File: config.mk
export PLATFORM = ihp-sg13g2
export DESIGN_NAME = serial_deserializer
export DESIGN_NICKNAME = d
export VERILOG_FILES = /design/src/rtl/serial_deserializer_pkg.sv /design/src/rtl/serial_deserializer_bit_counter.sv /design/src/rtl/serial_deserializer.sv
export SDC_FILE = /design/constraint.sdc
export NUM_CORES = 1
export LEC_CHECK = 0
export BUFFER_PORTS_ARGS = -buffer_cell sg13g2_buf_2
export CORE_MARGIN = 20
export CORE_UTILIZATION = 37
export CTS_CLUSTER_SIZE = 5
export DETAILED_ROUTE_END_ITERATION = 10
export PLACE_DENSITY = 0.57
export REMOVE_ABC_BUFFERS = 1
export SETUP_SLACK_MARGIN = 0.15
export SYNTH_ARGS = -nofsm -noshare
export SYNTH_HDL_FRONTEND = slang
export SYNTH_SLANG_ARGS = --single-unit
File: constraint.sdc
create_clock -name DS_CLK -period 1.4 [get_ports DS_CLK]
set_clock_uncertainty 0.1 [all_clocks]
set_input_delay 0.07 -clock DS_CLK [delete_from_list [all_inputs] [get_ports DS_CLK]]
set_output_delay 0.07 -clock DS_CLK [all_outputs]
set_load 0.01 [all_outputs]
File: src/rtl/serial_deserializer_pkg.sv
// ---------------------------------------------------------------------------
// serial_deserializer_pkg
//
// Shared definitions for the receive side of the board's serial shift link.
// The transmit shift register frames words with the same encodings. Keep the
// two sides in step when anything here changes.
//
// Contents:
//   ds_state_t   receive FSM states (IDLE=0, SHIFT=1, STOP=2)
//   START_BIT    line level that opens a frame (0)
//   STOP_BIT     line level that closes a good frame (1)
//   cnt_width()  bit-counter width for a given data width, never below 1
// ---------------------------------------------------------------------------
package serial_deserializer_pkg;

  // Frame states. The encodings are fixed so that debug probes and the
  // transmit side can agree on the numeric values.
  typedef enum logic [1:0] {
    IDLE  = 2'd0,
    SHIFT = 2'd1,
    STOP  = 2'd2
  } ds_state_t;

  // Line levels for the framing bits. The line idles at the stop level, so
  // the first low sample on a tick marks the start of a frame.
  localparam logic START_BIT = 1'b0;
  localparam logic STOP_BIT  = 1'b1;

  // Counter width needed to count WIDTH data bits (0 .. WIDTH-1).
  // $clog2(2) is 1, but we clamp anyway so that a degenerate width never
  // produces a zero-width vector.
  function automatic int cnt_width(input int width);
    int w;
    w = $clog2(width);
    if (w < 1) begin
      w = 1;
    end
    return w;
  endfunction

endpackage

File: src/rtl/serial_deserializer_bit_counter.sv
// ---------------------------------------------------------------------------
// ds_bit_counter
//
// Counts data bits within one received frame. It is cleared when a start bit
// is seen and advanced once per sampled data bit. tc flags the last data bit
// so the FSM can move on to the stop bit on that same tick.
//
// Ports:
//   DS_CLK  in   system clock, rising edge
//   DS_CLR  in   asynchronous active-high reset, clears the count
//   clr     in   synchronous clear (start of a new frame), wins over en
//   en      in   advance the count by one
//   tc      out  terminal count: count == WIDTH-1
// ---------------------------------------------------------------------------
module ds_bit_counter
  import serial_deserializer_pkg::*;
#(
  parameter int WIDTH = 8
) (
  input  logic DS_CLK,
  input  logic DS_CLR,
  input  logic clr,
  input  logic en,
  output logic tc
);

  localparam int CNT_W = cnt_width(WIDTH);
  localparam logic [CNT_W-1:0] LAST = CNT_W'(WIDTH - 1);
  localparam logic [CNT_W-1:0] ONE  = CNT_W'(1);

  logic [CNT_W-1:0] cnt;

  // Bit count for the frame in progress. It wraps back to zero after the
  // last data bit. For widths that are not a power of two, this keeps the
  // count inside 0 .. WIDTH-1 even if en were held longer than one frame.
  always_ff @(posedge DS_CLK or posedge DS_CLR) begin
    if (DS_CLR) begin
      cnt <= '0;
    end else if (clr) begin
      cnt <= '0;
    end else if (en) begin
      if (cnt == LAST) begin
        cnt <= '0;
      end else begin
        cnt <= cnt + ONE;
      end
    end
  end

  assign tc = (cnt == LAST);

endmodule

File: src/rtl/serial_deserializer.sv
// ---------------------------------------------------------------------------
// serial_deserializer
//
// Receive end of the board's serial shift link. The line is sampled only on
// bit_en ticks from the clock-divider mux. There is no oversampling, because
// ser_in is already synchronous to DS_CLK. Each frame is
//   start(0) + WIDTH data bits + stop(1)
// and a good frame is presented on data_out with a valid/ack handshake for
// the LED bank or the 7-seg driver.
//
// Parameters:
//   WIDTH      data bits per frame (>= 2)
//   MSB_FIRST  1: first data bit ends up in bit WIDTH-1
//              0: first data bit ends up in bit 0
//
// Ports:
//   DS_CLK      in   system clock, all state on the rising edge
//   DS_CLR      in   asynchronous active-high reset
//   bit_en      in   1-cycle sample tick
//   ser_in      in   serial data line, idles high
//   rd_ack      in   consumer has taken data_out (1-cycle pulse)
//   data_out    out  last good received word
//   data_valid  out  data_out holds an unread word
//   busy        out  frame in progress (state != IDLE)
//   frame_err   out  1-cycle pulse: stop bit sampled low
//   overrun     out  sticky: a word completed while data_valid was still set
// ---------------------------------------------------------------------------
module serial_deserializer
  import serial_deserializer_pkg::*;
#(
  parameter int WIDTH     = 8,
  parameter bit MSB_FIRST = 1'b1
) (
  input  logic             DS_CLK,
  input  logic             DS_CLR,
  input  logic             bit_en,
  input  logic             ser_in,
  input  logic             rd_ack,
  output logic [WIDTH-1:0] data_out,
  output logic             data_valid,
  output logic             busy,
  output logic             frame_err,
  output logic             overrun
);

  ds_state_t        state;
  logic [WIDTH-1:0] shreg;
  logic [WIDTH-1:0] shreg_next;
  logic             cnt_clr;
  logic             cnt_en;
  logic             last_bit;

  // Shift direction is fixed at elaboration time. In MSB-first mode the
  // first bit received migrates up to bit WIDTH-1 after WIDTH shifts. In
  // LSB-first mode it migrates down to bit 0.
  generate
    if (MSB_FIRST) begin : g_msb_first
      assign shreg_next = {shreg[WIDTH-2:0], ser_in};
    end else begin : g_lsb_first
      assign shreg_next = {ser_in, shreg[WIDTH-1:1]};
    end
  endgenerate

  // Counter controls. The counter is cleared on the start-bit tick, so it
  // reads 0 when the first data bit arrives. It then steps once per data
  // tick while we are in SHIFT.
  assign cnt_clr = bit_en && (state == IDLE) && (ser_in == START_BIT);
  assign cnt_en  = bit_en && (state == SHIFT);

  ds_bit_counter #(
    .WIDTH (WIDTH)
  ) u_bit_counter (
    .DS_CLK (DS_CLK),
    .DS_CLR (DS_CLR),
    .clr    (cnt_clr),
    .en     (cnt_en),
    .tc     (last_bit)
  );

  // Frame FSM, shift register, output word and handshake flags in one
  // block, so every output is registered alongside the state that causes
  // it.
  //
  // Handshake priority: rd_ack clears data_valid first, then a good stop
  // tick in the same cycle sets it again. The consumer has taken the old
  // word, so the new word is simply pending, and overrun is only raised
  // when the old word was never acknowledged.
  //
  // A bad stop bit leaves data_out and data_valid untouched, so a pending
  // good word is not lost to a corrupted follow-on frame.
  //
  // STOP always returns to IDLE. The very next tick can therefore be the
  // start bit of a back-to-back frame.
  always_ff @(posedge DS_CLK or posedge DS_CLR) begin
    if (DS_CLR) begin
      state      <= IDLE;
      shreg      <= '0;
      data_out   <= '0;
      data_valid <= 1'b0;
      frame_err  <= 1'b0;
      overrun    <= 1'b0;
    end else begin
      frame_err <= 1'b0;
      if (rd_ack) begin
        data_valid <= 1'b0;
      end
      if (bit_en) begin
        case (state)
          IDLE: begin
            if (ser_in == START_BIT) begin
              state <= SHIFT;
            end
          end
          SHIFT: begin
            shreg <= shreg_next;
            if (last_bit) begin
              state <= STOP;
            end
          end
          STOP: begin
            if (ser_in == STOP_BIT) begin
              data_out   <= shreg;
              data_valid <= 1'b1;
              if (data_valid && !rd_ack) begin
                overrun <= 1'b1;
              end
            end else begin
              frame_err <= 1'b1;
            end
            state <= IDLE;
          end
          default: begin
            state <= IDLE;
          end
        endcase
      end
    end
  end

  // busy is decoded from the registered state, so it stays glitch-free for
  // anything downstream that samples it on DS_CLK.
  assign busy = (state != IDLE);

endmodule

**Yosys cells after proc, flatten, opt, wreduce, memory -nomap -nowiden**

Cells that the tools add are included.

- $add $sub $neg: 1
- $mul: 0
- Divide/modulo/power cells: 0
- $lt $le $gt $ge: 0
- Eq/ne operators: 5
- Shift operators: 0
- Muxes and demuxes: 13
- Bitwise gates (word level): 1
- Reduce and logical (&&, ||, !) cells: 12

Operator list:

| kind | count |
|---|---|
| two-way mux 3 bit | 3 |
| two-way mux 1 bit | 7 |
| AND reduction 3 bit | 2 |
| logical AND 1 bit | 4 |
| two-way mux 2 bit | 2 |
| != test 2 bit, second input constant | 2 |
| case mux 2 bit (2 select lines) | 1 |
| AND reduction 4 bit | 1 |
| nonzero test 2 bit | 2 |
| adder 3 x 1 -> 3 bit, second input constant | 1 |
| == test 3 bit, second input constant | 1 |
| == test 2 x 1 -> 1 bit, second input constant | 1 |
| == test 2 bit, second input constant | 1 |
| logical NOT 2 bit | 1 |
| AND reduction 2 bit | 1 |
| logical NOT 1 bit | 1 |
| NOT 1 bit | 1 |

- Register bits: 24
- Bits in latches: 0
- Bits in writable memories: 0
- Memory bits (read-only): 0
- Input bits: 5
- Output and inout port bits: 12
- Logic and storage cells: 39
- Memories kept: 0

**Depth between registers and ports, before layout**

Gate-level depths: netlist (run 1).

- Depth in word-level cells: 4
- Depth in mapped cells: 4
- Depth with buffers taken out: 3

**Cells and area by module**

From an unflattened synthesis (run 1), not the netlist that was laid out.

- Cell total of the unflattened synthesis: 70
- Area total of the unflattened synthesis: 1747.3 um2

Modules (own cells, without submodules):

| module | instances | cells an instance | area each (um2) | sequential area each (um2) |
|---|---|---|---|---|
| serial_deserializer | 1 | 57 | 1500.5 | 1028.8 |
| ds_bit_counter | 1 | 13 | 246.8 | 147.0 |

**Least setup slack after synthesis (run 1)**

Ideal clock, no wire load.

- Kind: register to register
- Start: reg state[0]
- End: reg data_out[0]
- Library setup time: 122 ps
- Arrival: 677 ps
- Required time: 1178 ps
- Path slack: 502 ps
- Stages on the path, launching flop included: 5
- Clock period less this slack: 898 ps
- Cell sequence: dfrbpq_1 nor2b_2 nor2b_2 buf_8 mux2_1

- Word-level cells in the longest chain between the ends: 2

Ends and longest elaborated chain:

| what | RTL line | source |
|---|---|---|
| from (decl) | serial_deserializer.sv:46 | `ds_state_t state;` |
| from (signal assigned) | serial_deserializer.sv:96 | `state <= IDLE;` |
| from (signal assigned) | serial_deserializer.sv:111 | `state <= SHIFT;` |
| from (signal assigned) | serial_deserializer.sv:117 | `state <= STOP;` |
| == test 2 bit | serial_deserializer.sv:108 | `case (state)` |
| AND reduction 3 bit (no source line) | -- |  |
| to (signal assigned) | serial_deserializer.sv:122 | `data_out <= shreg;` |
| to (decl) | serial_deserializer.sv:39 | `output logic [WIDTH-1:0] data_out,` |

No other way between the ends.
A chain may end at the register's enable or synchronous reset.

**Worst setup path after layout (run 1)**

- Start: reg state[0]
- End: reg data_out[3]

Same word-level chain as after synthesis.

==> results of run 1 <==
## critical path, stage by stage (launching register included)
cell and delay (ns):
dfrbpq_1 0.26, nor2b_2 0.11, nor2b_2 0.16, buf_1 0.22, mux2_1 0.20
## worst max-delay path by stage
| stage | startpoint | end | cells after the start |
|---|---|---|---|
| CTS | state[0] | data_out[3] | 4 |
| finish | state[0] | data_out[3] | 4 |
| floorplan | state[0] | data_out[0] | 3 |
| global route | state[0] | data_out[5] | 4 |
| detailed placement | state[0] | data_out[4] | 4 |
| global placement | state[0] | data_out[4] | 4 |
## cells by family (layout without fill, tap and decap cells)
group,Yosys count,in the layout,share of synthesized area [%]
compound gates,10,10,5.460
buf+inv,4,33,2.224
flops,24,24,65.52
mux,16,16,16.18
simple gates,19,19,10.62
## metal layers
metal / up-vias / wire length, microns / global-route usage, %
Metal1: 333 / - / -
Metal2: 275 / 1370 / 8.136
Metal3: 2 / 1206 / 5.785
Metal4: 0 / 7 / 0
Metal5: - / 0 / 0
## sequential cells by signal (all words and copies together), names as in the netlist
name and count:
frame_err 1, shreg 8, data_valid 1, state 2
data_out 8, overrun 1, u_bit_counter.cnt 3
## cell usage after synthesis
cell type / count
nor2b_1: 3
nor3_1: 2
nand3_1: 3
nand2_2: 1
nor2b_2: 3
a21oi_1: 1
mux2_1: 16
or2_2: 1
o21ai_1: 7
nand2b_1: 1
or4_1: 1
inv_1: 3
nand2_1: 3
buf_8: 1
and3_1: 1
dfrbpq_1: 24
a21o_1: 2
## timing repair
| action | CTS | global route |
|---|---|---|
| resized for setup | 0 | 0 |
| hold buffers | 4 | 0 |
| setup buffers | 0 | 0 |
| endpoints found under the hold margin | 5 | 0 |
## stage by stage
step / std cells / utilization, %
3_3_place_gp: 93 / 43.95
6_report: 102 / 46.45
3_5_place_dp: 93 / 43.95
5_1_grt: 102 / 46.45
2_1_floorplan: 72 / -
4_1_cts: 102 / 46.45
## layout make-up
| type | instances | area, sq um |
|---|---|---|
| fill | 259 | 2379 |
| multi-input combinational | 45 | 578.8 |
| clock buffer | 5 | 45.36 |
| timing repair buffer | 25 | 246.8 |
| inverter | 3 | 16.33 |
| sequential | 24 | 1176 |
## power breakdown
group,internal [mW],switching (mW)
registers,1.29,0.131
logic,0.243,0.148
clock network,0.0717,0.137
total,1.60,0.416
==> results, run 1 <==
- The worst register-to-register path has a setup slack of 0.23 ns.
- Leaving out fill and tap cells, the most frequent cells in the layout are dfrbpq_1, buf_2, mux2_1.
- The area added between synthesis and finish is 14.96%.
- The area share of the leading cell type in the synthesized netlist is around two thirds.
- The clock reaches the later pin of the worst-skew pair after ~0.20 ns.
- The tap cell count is 0.
- Headroom to the max-slew limit came out at 91.58%.
- The biggest area contributor in the post-synthesis netlist is dfrbpq_1.
- The run finished with clean final reports.
- The overall die height is approximately 110 microns.
- The total global-route track usage is 3.410%.
- The core outline area is around 4400 sq um.
- The kind of end point of the critical path is a flip-flop.
- In this run the worst hold path is classified as in2async.
- The first global-routing pass estimated around 4.4 mm of wire.
- The final layout contains 109 nets.
- Cells with a size suffix above 1 make up between 20% and 30% of the layout.
- The transition time of the tightest slew-check pin is 0.2111 ns.
- The startpoint of the lowest-slack register-to-register path is state[0].
- The total negative slack for setup checks is 0 ns.
- The final-layout worst hold slack is roughly 0.046 ns.
- The placed instances occupy a cell area of ~2000 sq um.
- Setup repair after global routing left no endpoint under its margin.
- Buffers placed on the I/O ports in this run total 16.
- 0 antenna diodes ended up in the layout.
- The maximum clock frequency is ~850 MHz.
- The routability congestion estimate from global placement is between 0.4 and 0.5.
- Measured along the x axis, the die boundary spans 109.6 microns.
- The H-tree level count is 2.
- The maximum number of pins on one net before global-route repair is 9.
- Of the synthesized area, sequential elements account for between 60% and 70%.
- Synthesis produced a netlist whose cell count is between 70 and 80.
- Data arrives at the worst endpoint at approximately 1.2 ns.
- The number of global-route vias before repair came to approximately 700.
- For this configuration, the core starts out at a cell density of between 40% and 50%.
- In the routed layout, each cell is associated on average with a via count of approximately 6.0.
- The critical path data required time is 1.38 ns.
- The maximum net fanout on the critical path is 8.
- During I/O placement, the number of pins put on the boundary was 17.
- The finished cells cover 2063 sq um.
- The total number of vias is just over 600.
- The final global-route overflow total is 0.
- For this design the ratio of total power to cell area is between 900 and 1000 nW/um^2.
- VDD sags by at most about 0.004 V.
- The first-pass detailed-route iteration total is 4.
- The number of antenna violations at the first check in global routing is 0.
- The floorplan step defined a die boundary enclosing approximately 12,000 sq um.
- The start-to-end type of the worst setup path is reg2reg.
- The max-slew violation total from the final report is 0.
- The sink count of the clock tree is 24.
- The synthesized design contains 24 register bits.
- Prior to clock tree synthesis, the placed netlist has a worst setup slack of approximately 0.25 ns.
- The worst path needs 1.174 ns of the cycle, external delays included.
- The post-route fraction of the period consumed by the critical path is approximately 84%.
- Max-cap violations in this run came to 0.
- The end of the worst register-to-register path is data_out[3].
- The most common cell after layout, fill and taps aside is dfrbpq_1.
- The smallest setup slack after layout is ~0.23 ns.
- The total count of hold-check failures in the final report is 0.
- The synthesis warning total is 1.
- After detailed routing, the average wire length per cell comes to roughly 25 microns.
- The CTS buffer count is 5.
- For this block, the routed nets add up to approximately 2.6 mm of wire.
- Setup violations remaining at the end of the flow were counted as 0.
- By area the synthesized netlist is led by dfrbpq_1, mux2_1, o21ai_1, nor2b_2, nand3_1.
- Synthesis instantiated 17 different standard cells from the library.
- The detailed placer's ending HPWL is approximately 1.9 mm.
- Clock-pin slew was measured on the worst setup and hold paths at approximately 0.080 ns.
- Total power for the finished layout comes to around 2.0 mW.
- The max-fanout violation count is 0.
- The remaining antenna violation count after routing is 0.
- After floorplanning, the core was divided into 17 placement rows.
- The analysis attributes to cell leakage a power of 159.8 nW.
- For this run, design rule violations remaining after detail routing come to 0.
- The post-synthesis instance area is about 1800 sq um.
- The deepest clock path buffer count is 2.
- The depth of the worst register-to-register path is 4.
- The clock tree from TritonCTS is done.
- STA classifies the critical path startpoint as a flip-flop.
- The violation count after the first detailed-route iteration is 39.
- In this run the mean area of a mapped cell was between 20 and 25 sq um.
- The clock tree root driver cell is buf_2.
No activity file was read; power rests on OpenSTA's default activity.
==> run 2, diff against run 1 <==
Clock period 1.4 ns to 1.1 ns, I/O delays scaled along.
==> run 2 against run 1 <==
Against the previous run:
- the run now ends with negative hold slack unresolved
- final cell count grew 2.9%
- power rose by 29%
- non-clock buffer count rose by 3
- first-iteration DRC count shrank 69%
- wire length rose by 4.0%
- critical path type unchanged
- highest routed layer unchanged
==> results, run 2 (synthesized netlist as in run 1, its figures left out) <==
- The H-tree level count is 2 (unchanged).
- The CTS buffer count is 5 (unchanged).
- The maximum clock frequency was 1108 MHz (+30%).
- The first-pass GRT wire length came to 4.276 mm (-3.0%).
- Setup repair after global routing could not meet its margin everywhere.
- The detailed placer's ending HPWL is 1.999 mm (+4.7%).
- In this run the worst hold path is classified as in2reg.
- The leakage power of the design is 158.9 nW (-0.52%).
- The total power density per cell area is 1241 nW/um^2 (+27%).
- The worst register-to-register path begins at state[1].
- The cell depth of the worst hold path is 2.
- The area of the multi-input gates is 578.8 sq um (unchanged).
- The worst slew slack as a fraction of its limit is 90.97% (-0.61 points).
- The residual DRC count is 0 (unchanged).
- The total count of hold-check failures in the final report is 2 (+2).
- The final global-route overflow total came to 0 (unchanged).
- The number of global-route vias before repair is 662 (-5.0%).
- The area of the die is 12,020 sq um (unchanged).
- The average wire per cell in the routed design is 25.59 microns (+1.0%).
- The average vias per placed instance is 5.886 (-1.6%).
- The row count is 17 (unchanged).
- The largest vdd supply drop is 0.006716 V (+67%).
- The post-route fraction of the period consumed by the critical path was 82.04% (-1.8 points).
- The checks that failed: negative hold slack.
- The violation count after the first detailed-route iteration was 12 (-69%).
- The core outline area was 4442 sq um (unchanged).
- The biggest cell delay along the critical path is 0.23 ns (-0.03 ns).
- The final net count is 112 (+2.8%).
- The clock tree from TritonCTS is done.
- The antenna cell count came to 0 (unchanged).
- The smallest setup slack after layout came to 0.1975 ns (-0.02894 ns).
- The overall power after layout is 2.597 mW (+29%).
- The overall die height is 109.6 microns (unchanged).
- The post-layout utilization of the core is 47.10% (+0.65 points).
- The fraction of final layout cells with drive strength greater than 1 is 30.48% (+5.0 points).
- The maximum number of pins on one net before global-route repair is 9 (unchanged).
- The clock period minus final worst setup slack is 0.9025 ns (-0.2711 ns).
- The I/O pin count came to 17 (unchanged).
- The routability congestion estimate from global placement is 0.4771 (+0.27%).
- The clock tree root driver cell is buf_2.
- The worst setup path startpoint is state[1].
- The maximum net fanout on the critical path was 8 (unchanged).
- In the final layout, the registers with the most flip-flops are data_out x8, shreg x8, u_bit_counter.cnt x3.
- The first-pass detailed-route iteration total is 4 (unchanged).
- The storage element area came to 1179 sq um (+0.31%).
- The worst setup path is captured at a flip-flop.
- The total number of vias is 618 (+1.3%).
- The cell at the slowest stage of the critical path is dfrbpq_2.
- The count of final setup violators is 0 (unchanged).
- The top cell types in the final layout, fill and taps aside, are buf_2, dfrbpq_1, mux2_1.
- The start point of the worst hold path is bit_en.
- The total of fill cells in the finished design is 258 (-0.39%).
- The sink count of the clock tree was 24 (unchanged).
- The max-fanout violation count is 0 (unchanged).
- The quantity of I/O buffers inserted on ports is 16 (unchanged).
- The depth of the worst register-to-register path is 5 (+1).
- The most common cell after layout, fill and taps aside is buf_2.
- The number of buffers inserted by hold repair at cts is 2 (-2).
- The sum of routed wire length over all layers was 2.687 mm (+4.0%).
- The worst setup path is launched from a flip-flop.
- The tap cell count was 0 (unchanged).
- The run finished, with violations left.
- The die boundary width is 109.6 microns (unchanged).
- The remaining antenna violation count after routing was 0 (unchanged).
- The clock edge transition at the registers on the reported setup and hold paths was 0.08 ns (about the same).
- Relative to the synthesized area, the layout overhead comes to 16.58%.
- The initial core utilization is 40.40% (unchanged).
- The critical path data required time is 1.08 ns (-0.30 ns).
- The start-to-end type of the worst setup path is reg2reg.
- The signal arrival time at the worst endpoint came to 0.88 ns (-0.28 ns).
- The deepest clock path buffer count is 2 (unchanged).
- Traced cell by cell, the critical path runs through nand2_1 > nor2b_2 > buf_8 > buf_1 > a21o_1.
- The total of max-cap violations is 0 (unchanged).
- The max-slew violation total from the final report was 0 (unchanged).
- The total global-route track usage is 3.274% (-0.14 points).
- The number of antenna violations at the first check in global routing is 0 (unchanged).
- The total negative slack for setup checks came to 0 ns (unchanged).
- The transition time of the tightest slew-check pin is 0.2264 ns (+0.01536 ns).
- The final-layout worst hold slack is -0.07857 ns (-0.1241 ns).
- The clock insertion delay at the later pin of the skew report is 0.20 ns (about the same).
- The worst setup slack before clock tree synthesis is 0.1487 ns (-0.1053 ns).
run 2: area by class of cell:
| cell class | count | area share, % |
|---|---|---|
| sequential | 24 | 56.37 |
| timing repair buffer | 28 | 12.92 |
| inverter | 3 | 0.8673 |
| multi-input combinational | 45 | 27.67 |
| clock buffer | 5 | 2.168 |
run 2: what timing repair did:
item,in CTS,in global routing
resized for setup,2,4
hold endpoints to repair,6,2
endpoints found under the setup margin,13,15
setup buffers,0,1
run 2: power by group:
part | internal (mW) | switching (mW)
sequential | 1.64 | 0.147
clock | 0.0912 | 0.174
combinational | 0.327 | 0.214
run 2: stage by stage:
stage	hold slack, ns	cell area, sq um	instances
2_1_floorplan	0.01314	1771	72
3_3_place_gp	0.1172	1989	97
4_1_cts	-0.07984	2077	104
3_5_place_dp	0.1190	1989	97
6_report	-0.07857	2092	105
5_1_grt	-0.08301	2092	105
run 2: worst max-delay path: cells and delay by family (launching register included):
family | cells | cell delay [ns]
buf+inv | 2 | 0.18
flops | 1 | 0.23
simple gates | 2 | 0.18
compound gates | 1 | 0.09
run 2: worst paths after layout:
check / endpoint / slack [ns]
worst min register to register: overrun / 0.19
min in group asynchronous: shreg[7] / 0.05
max in group asynchronous: data_out[6] / 0.55
worst max-delay path: overrun / 0.20
worst min-delay path: state[1] / -0.08
worst max register to register: overrun / 0.20
run 2: layer usage:
| layer | up-vias | wire length (microns) | global-route usage, % |
|---|---|---|---|
| Metal4 | 0 | 15 | 0 |
| Metal3 | 7 | 1230 | 5.607 |
| Metal1 | 340 | - | - |
| Metal5 | - | 0 | 0 |
| Metal2 | 271 | 1441 | 7.741 |
==> run 3, diff against run 2 <==
Settings changed: ABC_AREA set to 1, PLACE_DENSITY 0.57 to 0.58.
Clock period 1.1 ns to 0.8 ns, I/O delays scaled along.
==> run 3 against run 2 <==
Against the previous run:
- the flow finishes with violations (negative hold slack, negative setup slack)
- maximum frequency grew 3.3%
- critical path depth increased by 2
- combinational power is 52% higher
- final cell count grew 38%
- clock power increased by 81%
- sequential power increased by 26%
- worst setup slack got worse by 0.27 ns
- design area grew 13%
- non-clock buffer count is 11 higher
- largest power group unchanged
==> results, run 3 <==
- The flow ran to the end, but the final reports show violations.
- The checks that failed: negative hold slack, negative setup slack.
- The clock insertion delay at the later pin of the skew report was 0.19 ns (about the same).
- The synthesis warning total is 1 (unchanged).
- The largest vdd supply drop was 0.02016 V (+200%).
- The Metal4 layer usage reported by global route is 0% (unchanged).
- The cell depth of the worst hold path is 3 (+1).
- The sink count of the clock tree is 24 (unchanged).
- The post-synthesis instance total is 105 (+44%).
- The CTS buffer count is 5 (unchanged).
- The number of global-route vias before repair is 847 (+28%).
- The depth of the worst register-to-register path is 7 (+2).
- The mean instance size in the synthesized netlist is 17.78 sq um (-28%).
- The clock edge transition at the registers on the reported setup and hold paths is 0.04 ns (-0.04 ns).
- The area share of the leading cell type in the synthesized netlist was 62.97% (-2.5 points).
- The final global-route overflow total is 0 (unchanged).
- The leakage power of the design was 162.5 nW (+2.2%).
- The tap cell count is 0 (unchanged).
- The Metal2 usage in global routing came to 9.591% (+1.9 points).
- The path class of the lowest-slack min-delay path is in2reg.
- The biggest area contributor in the post-synthesis netlist is dfrbpq_1.
- The top cell types in the final layout, fill and taps aside, are buf_2, dfrbpq_1, nand2_1, o21ai_1, inv_1.
- The overall die height is 111.0 microns (+1.3%).
- The total count of hold-check failures in the final report is 2 (unchanged).
- The start-to-end type of the worst setup path is reg2reg.
- Yosys instantiated no cell more often than nand2_1.
- The I/O pin count was 17 (unchanged).
- The post-synthesis instance area was 1867 sq um (+4.0%).
- The row count is 18 (+1).
- The worst setup path is captured at a flip-flop.
- The H-tree level count was 2 (unchanged).
- The final net count came to 152 (+36%).
- STA classifies the critical path startpoint as a flip-flop.
- The critical path data required time is 0.77 ns (-0.31 ns).
- The first-pass detailed-route iteration total came to 4 (unchanged).
- The clock period minus final worst setup slack is 0.8735 ns (-0.02897 ns).
- The predominant post-synthesis flop cell is dfrbpq_1.
- The signal arrival time at the worst endpoint is 0.85 ns (-0.03 ns).
- The die boundary width is 111.0 microns (+1.3%).
- The worst slew slack as a fraction of its limit is 95.05% (+4.1 points).
- The total negative slack for setup checks is -0.8535 ns (-0.8535 ns).
- The global-route Metal3 utilization was 5.900% (+0.29 points).
- The violation count after the first detailed-route iteration is 25 (+13).
- The post-route fraction of the period consumed by the critical path is 109.2% (+27 points).
- The antenna cell count is 0 (unchanged).
- The worst setup slack before clock tree synthesis is -0.1295 ns (-0.2782 ns).
- The initial core utilization is 38.89% (-1.5 points).
- The total power density per cell area was 1503 nW/um^2 (+21%).
- The fraction of final layout cells with drive strength greater than 1 is 37.93% (+7.5 points).
- Setup repair after global routing could not meet its margin everywhere.
- By count the netlist is led by nand2_1, dfrbpq_1, o21ai_1.
- The number of buffers inserted by hold repair at cts is 1 (-1).
- The worst hold path begins at rd_ack.
- The smallest setup slack after layout is -0.07349 ns (-0.2710 ns).
- The number of different library cells in the post-synthesis netlist is 17 (unchanged).
- The end of the worst register-to-register path is u_bit_counter.cnt[1].
- In this run the critical register-to-register path is launched from state[1].
- Leaving out fill and tap cells, the most frequent cell in the layout is buf_2.
- The area of the die is 12,330 sq um (+2.6%).
- The max-fanout violation count is 0 (unchanged).
- The overall power after layout was 3.552 mW (+37%).
- The residual DRC count came to 0 (unchanged).
- The total global-route track usage is 3.752% (+0.48 points).
- TritonCTS built the clock tree.
- The remaining antenna violation count after routing is 0 (unchanged).
- The final-layout worst hold slack was -0.05883 ns (+0.01973 ns).
- The transition time of the tightest slew-check pin is 0.1241 ns (-0.1023 ns).
- The detailed placer's ending HPWL was 2.215 mm (+11%).
- The deepest clock path buffer count is 2 (unchanged).
- The total number of vias came to 762 (+23%).
- The maximum number of pins on one net before global-route repair is 9 (unchanged).
- The total of max-cap violations is 0 (unchanged).
- The part of the Yosys area used for sequential elements is 62.97% (-2.5 points).
- The average wire per cell in the routed design is 20.78 microns (-19%).
- The maximum net fanout on the critical path came to 7 (-1).
- The sum of routed wire length over all layers came to 3.013 mm (+12%).
- The post-layout utilization of the core came to 49.21% (+2.1 points).
- The max-slew violation total from the final report is 0 (unchanged).
- The quantity of I/O buffers inserted on ports is 16 (unchanged).
- The maximum clock frequency is 1145 MHz (+3.3%).
- The root buffer cell chosen for the clock tree is buf_4.
- In the final layout, the registers with the most flip-flops are data_out x8, shreg x8, u_bit_counter.cnt x3.
- Ranked by total cell area, the synthesized netlist is headed by dfrbpq_1, nand2_1, o21ai_1, inv_1, buf_8.
- The number of antenna violations at the first check in global routing is 0 (unchanged).
- Compared with the post-synthesis result, the final layout area differs by 26.53%.
- The routability congestion estimate from global placement was 0.4881 (+2.3%).
- The setup slack of the worst register-to-register path is -0.07 ns (-0.27 ns).
- The count of state elements after synthesis is 24 (unchanged).
- The path with the worst hold slack has its endpoint at data_valid.
- The count of final setup violators came to 23 (+23).
- The average vias per placed instance is 5.255 (-11%).
- The first-pass GRT wire length is 4.939 mm (+16%).
- The peak-usage layer in the global routing report is Metal2.
- The core outline area is 4801 sq um (+8.1%).
[run 3: changes by cell type in the layout (fill, tap and decap cells not counted), sizes merged, moves of 2 or more]
cell / previous run / this run
a21o: 2 / 0
buf: 31 / 43
dlygate4sd3: 2 / 0
inv: 3 / 16
mux2: 16 / 0
nand2: 4 / 27
nand2b: 1 / 4
nor2: 0 / 3
nor2b: 6 / 3
nor3: 2 / 0
o21ai: 7 / 17
[run 3: layer usage]
metal,routed length (microns),vias to the layer above
Metal1,-,430
Metal2,1642,326
Metal3,1359,6
Metal4,11,0
Metal5,0,-
[run 3: how the worst max path moves through the flow]
| stage | start | endpoint | slack, ns | cells after the start |
|---|---|---|---|---|
| floorplan | state[1] | overrun | -0.35 | 3 |
| global placement | state[1] | data_out[7] | -0.10 | 3 |
| detailed placement | state[1] | data_out[6] | -0.13 | 3 |
| CTS | state[0] | data_out[3] | -0.07 | 5 |
| global route | state[1] | overrun | -0.13 | 5 |
| finish | state[1] | u_bit_counter.cnt[1] | -0.07 | 7 |
[run 3: metrics by stage]
stage                     instances  area, sq um  hold WS, ns
after floorplan                 101         1782     0.001175
after global placement          133         2067       0.1212
after detailed placement        133         2067       0.1347
after CTS                       143         2297     -0.06364
after global routing            145         2362     -0.06295
final                           145         2362     -0.05883
[run 3: logic make-up after synthesis]
family | after synthesis | synth area share [%]
buf+inv | 20 | 9.524
flops | 24 | 62.97
simple gates | 42 | 18.27
compound gates | 19 | 9.232
[run 3: timing repair]
action                                  CTS  global route
gates cloned                              0             0
gates resized for setup                  15            12
pin swaps                                 3             3
endpoints found under the hold margin     4             2
setup buffers                             4             2
endpoints found under the setup margin   25            28
[run 3: final cells by class]
cell class,instances,area [sq um]
fillers,305,2439
multi-input cells,61,566.1
inverters,16,96.16
clock buffers,5,72.58
flip-flops and latches,24,1183
repair buffers,39,444.5
[run 3: critical path, cell delays in order, from the launching register on]
cell	delay, ns
dfrbpq_2	0.20
inv_4	0.03
nand2_2	0.05
nor2b_2	0.07
buf_8	0.10
buf_1	0.08
nand2_2	0.06
a21oi_2	0.06
[run 3: power breakdown]
group | switching (mW) | internal [mW] | total [mW]
Combinational | 0.397 | 0.426 | 0.822
Clock | 0.251 | 0.230 | 0.482
Sequential | 0.137 | 2.11 | 2.25
Total | 0.785 | 2.77 | 3.55
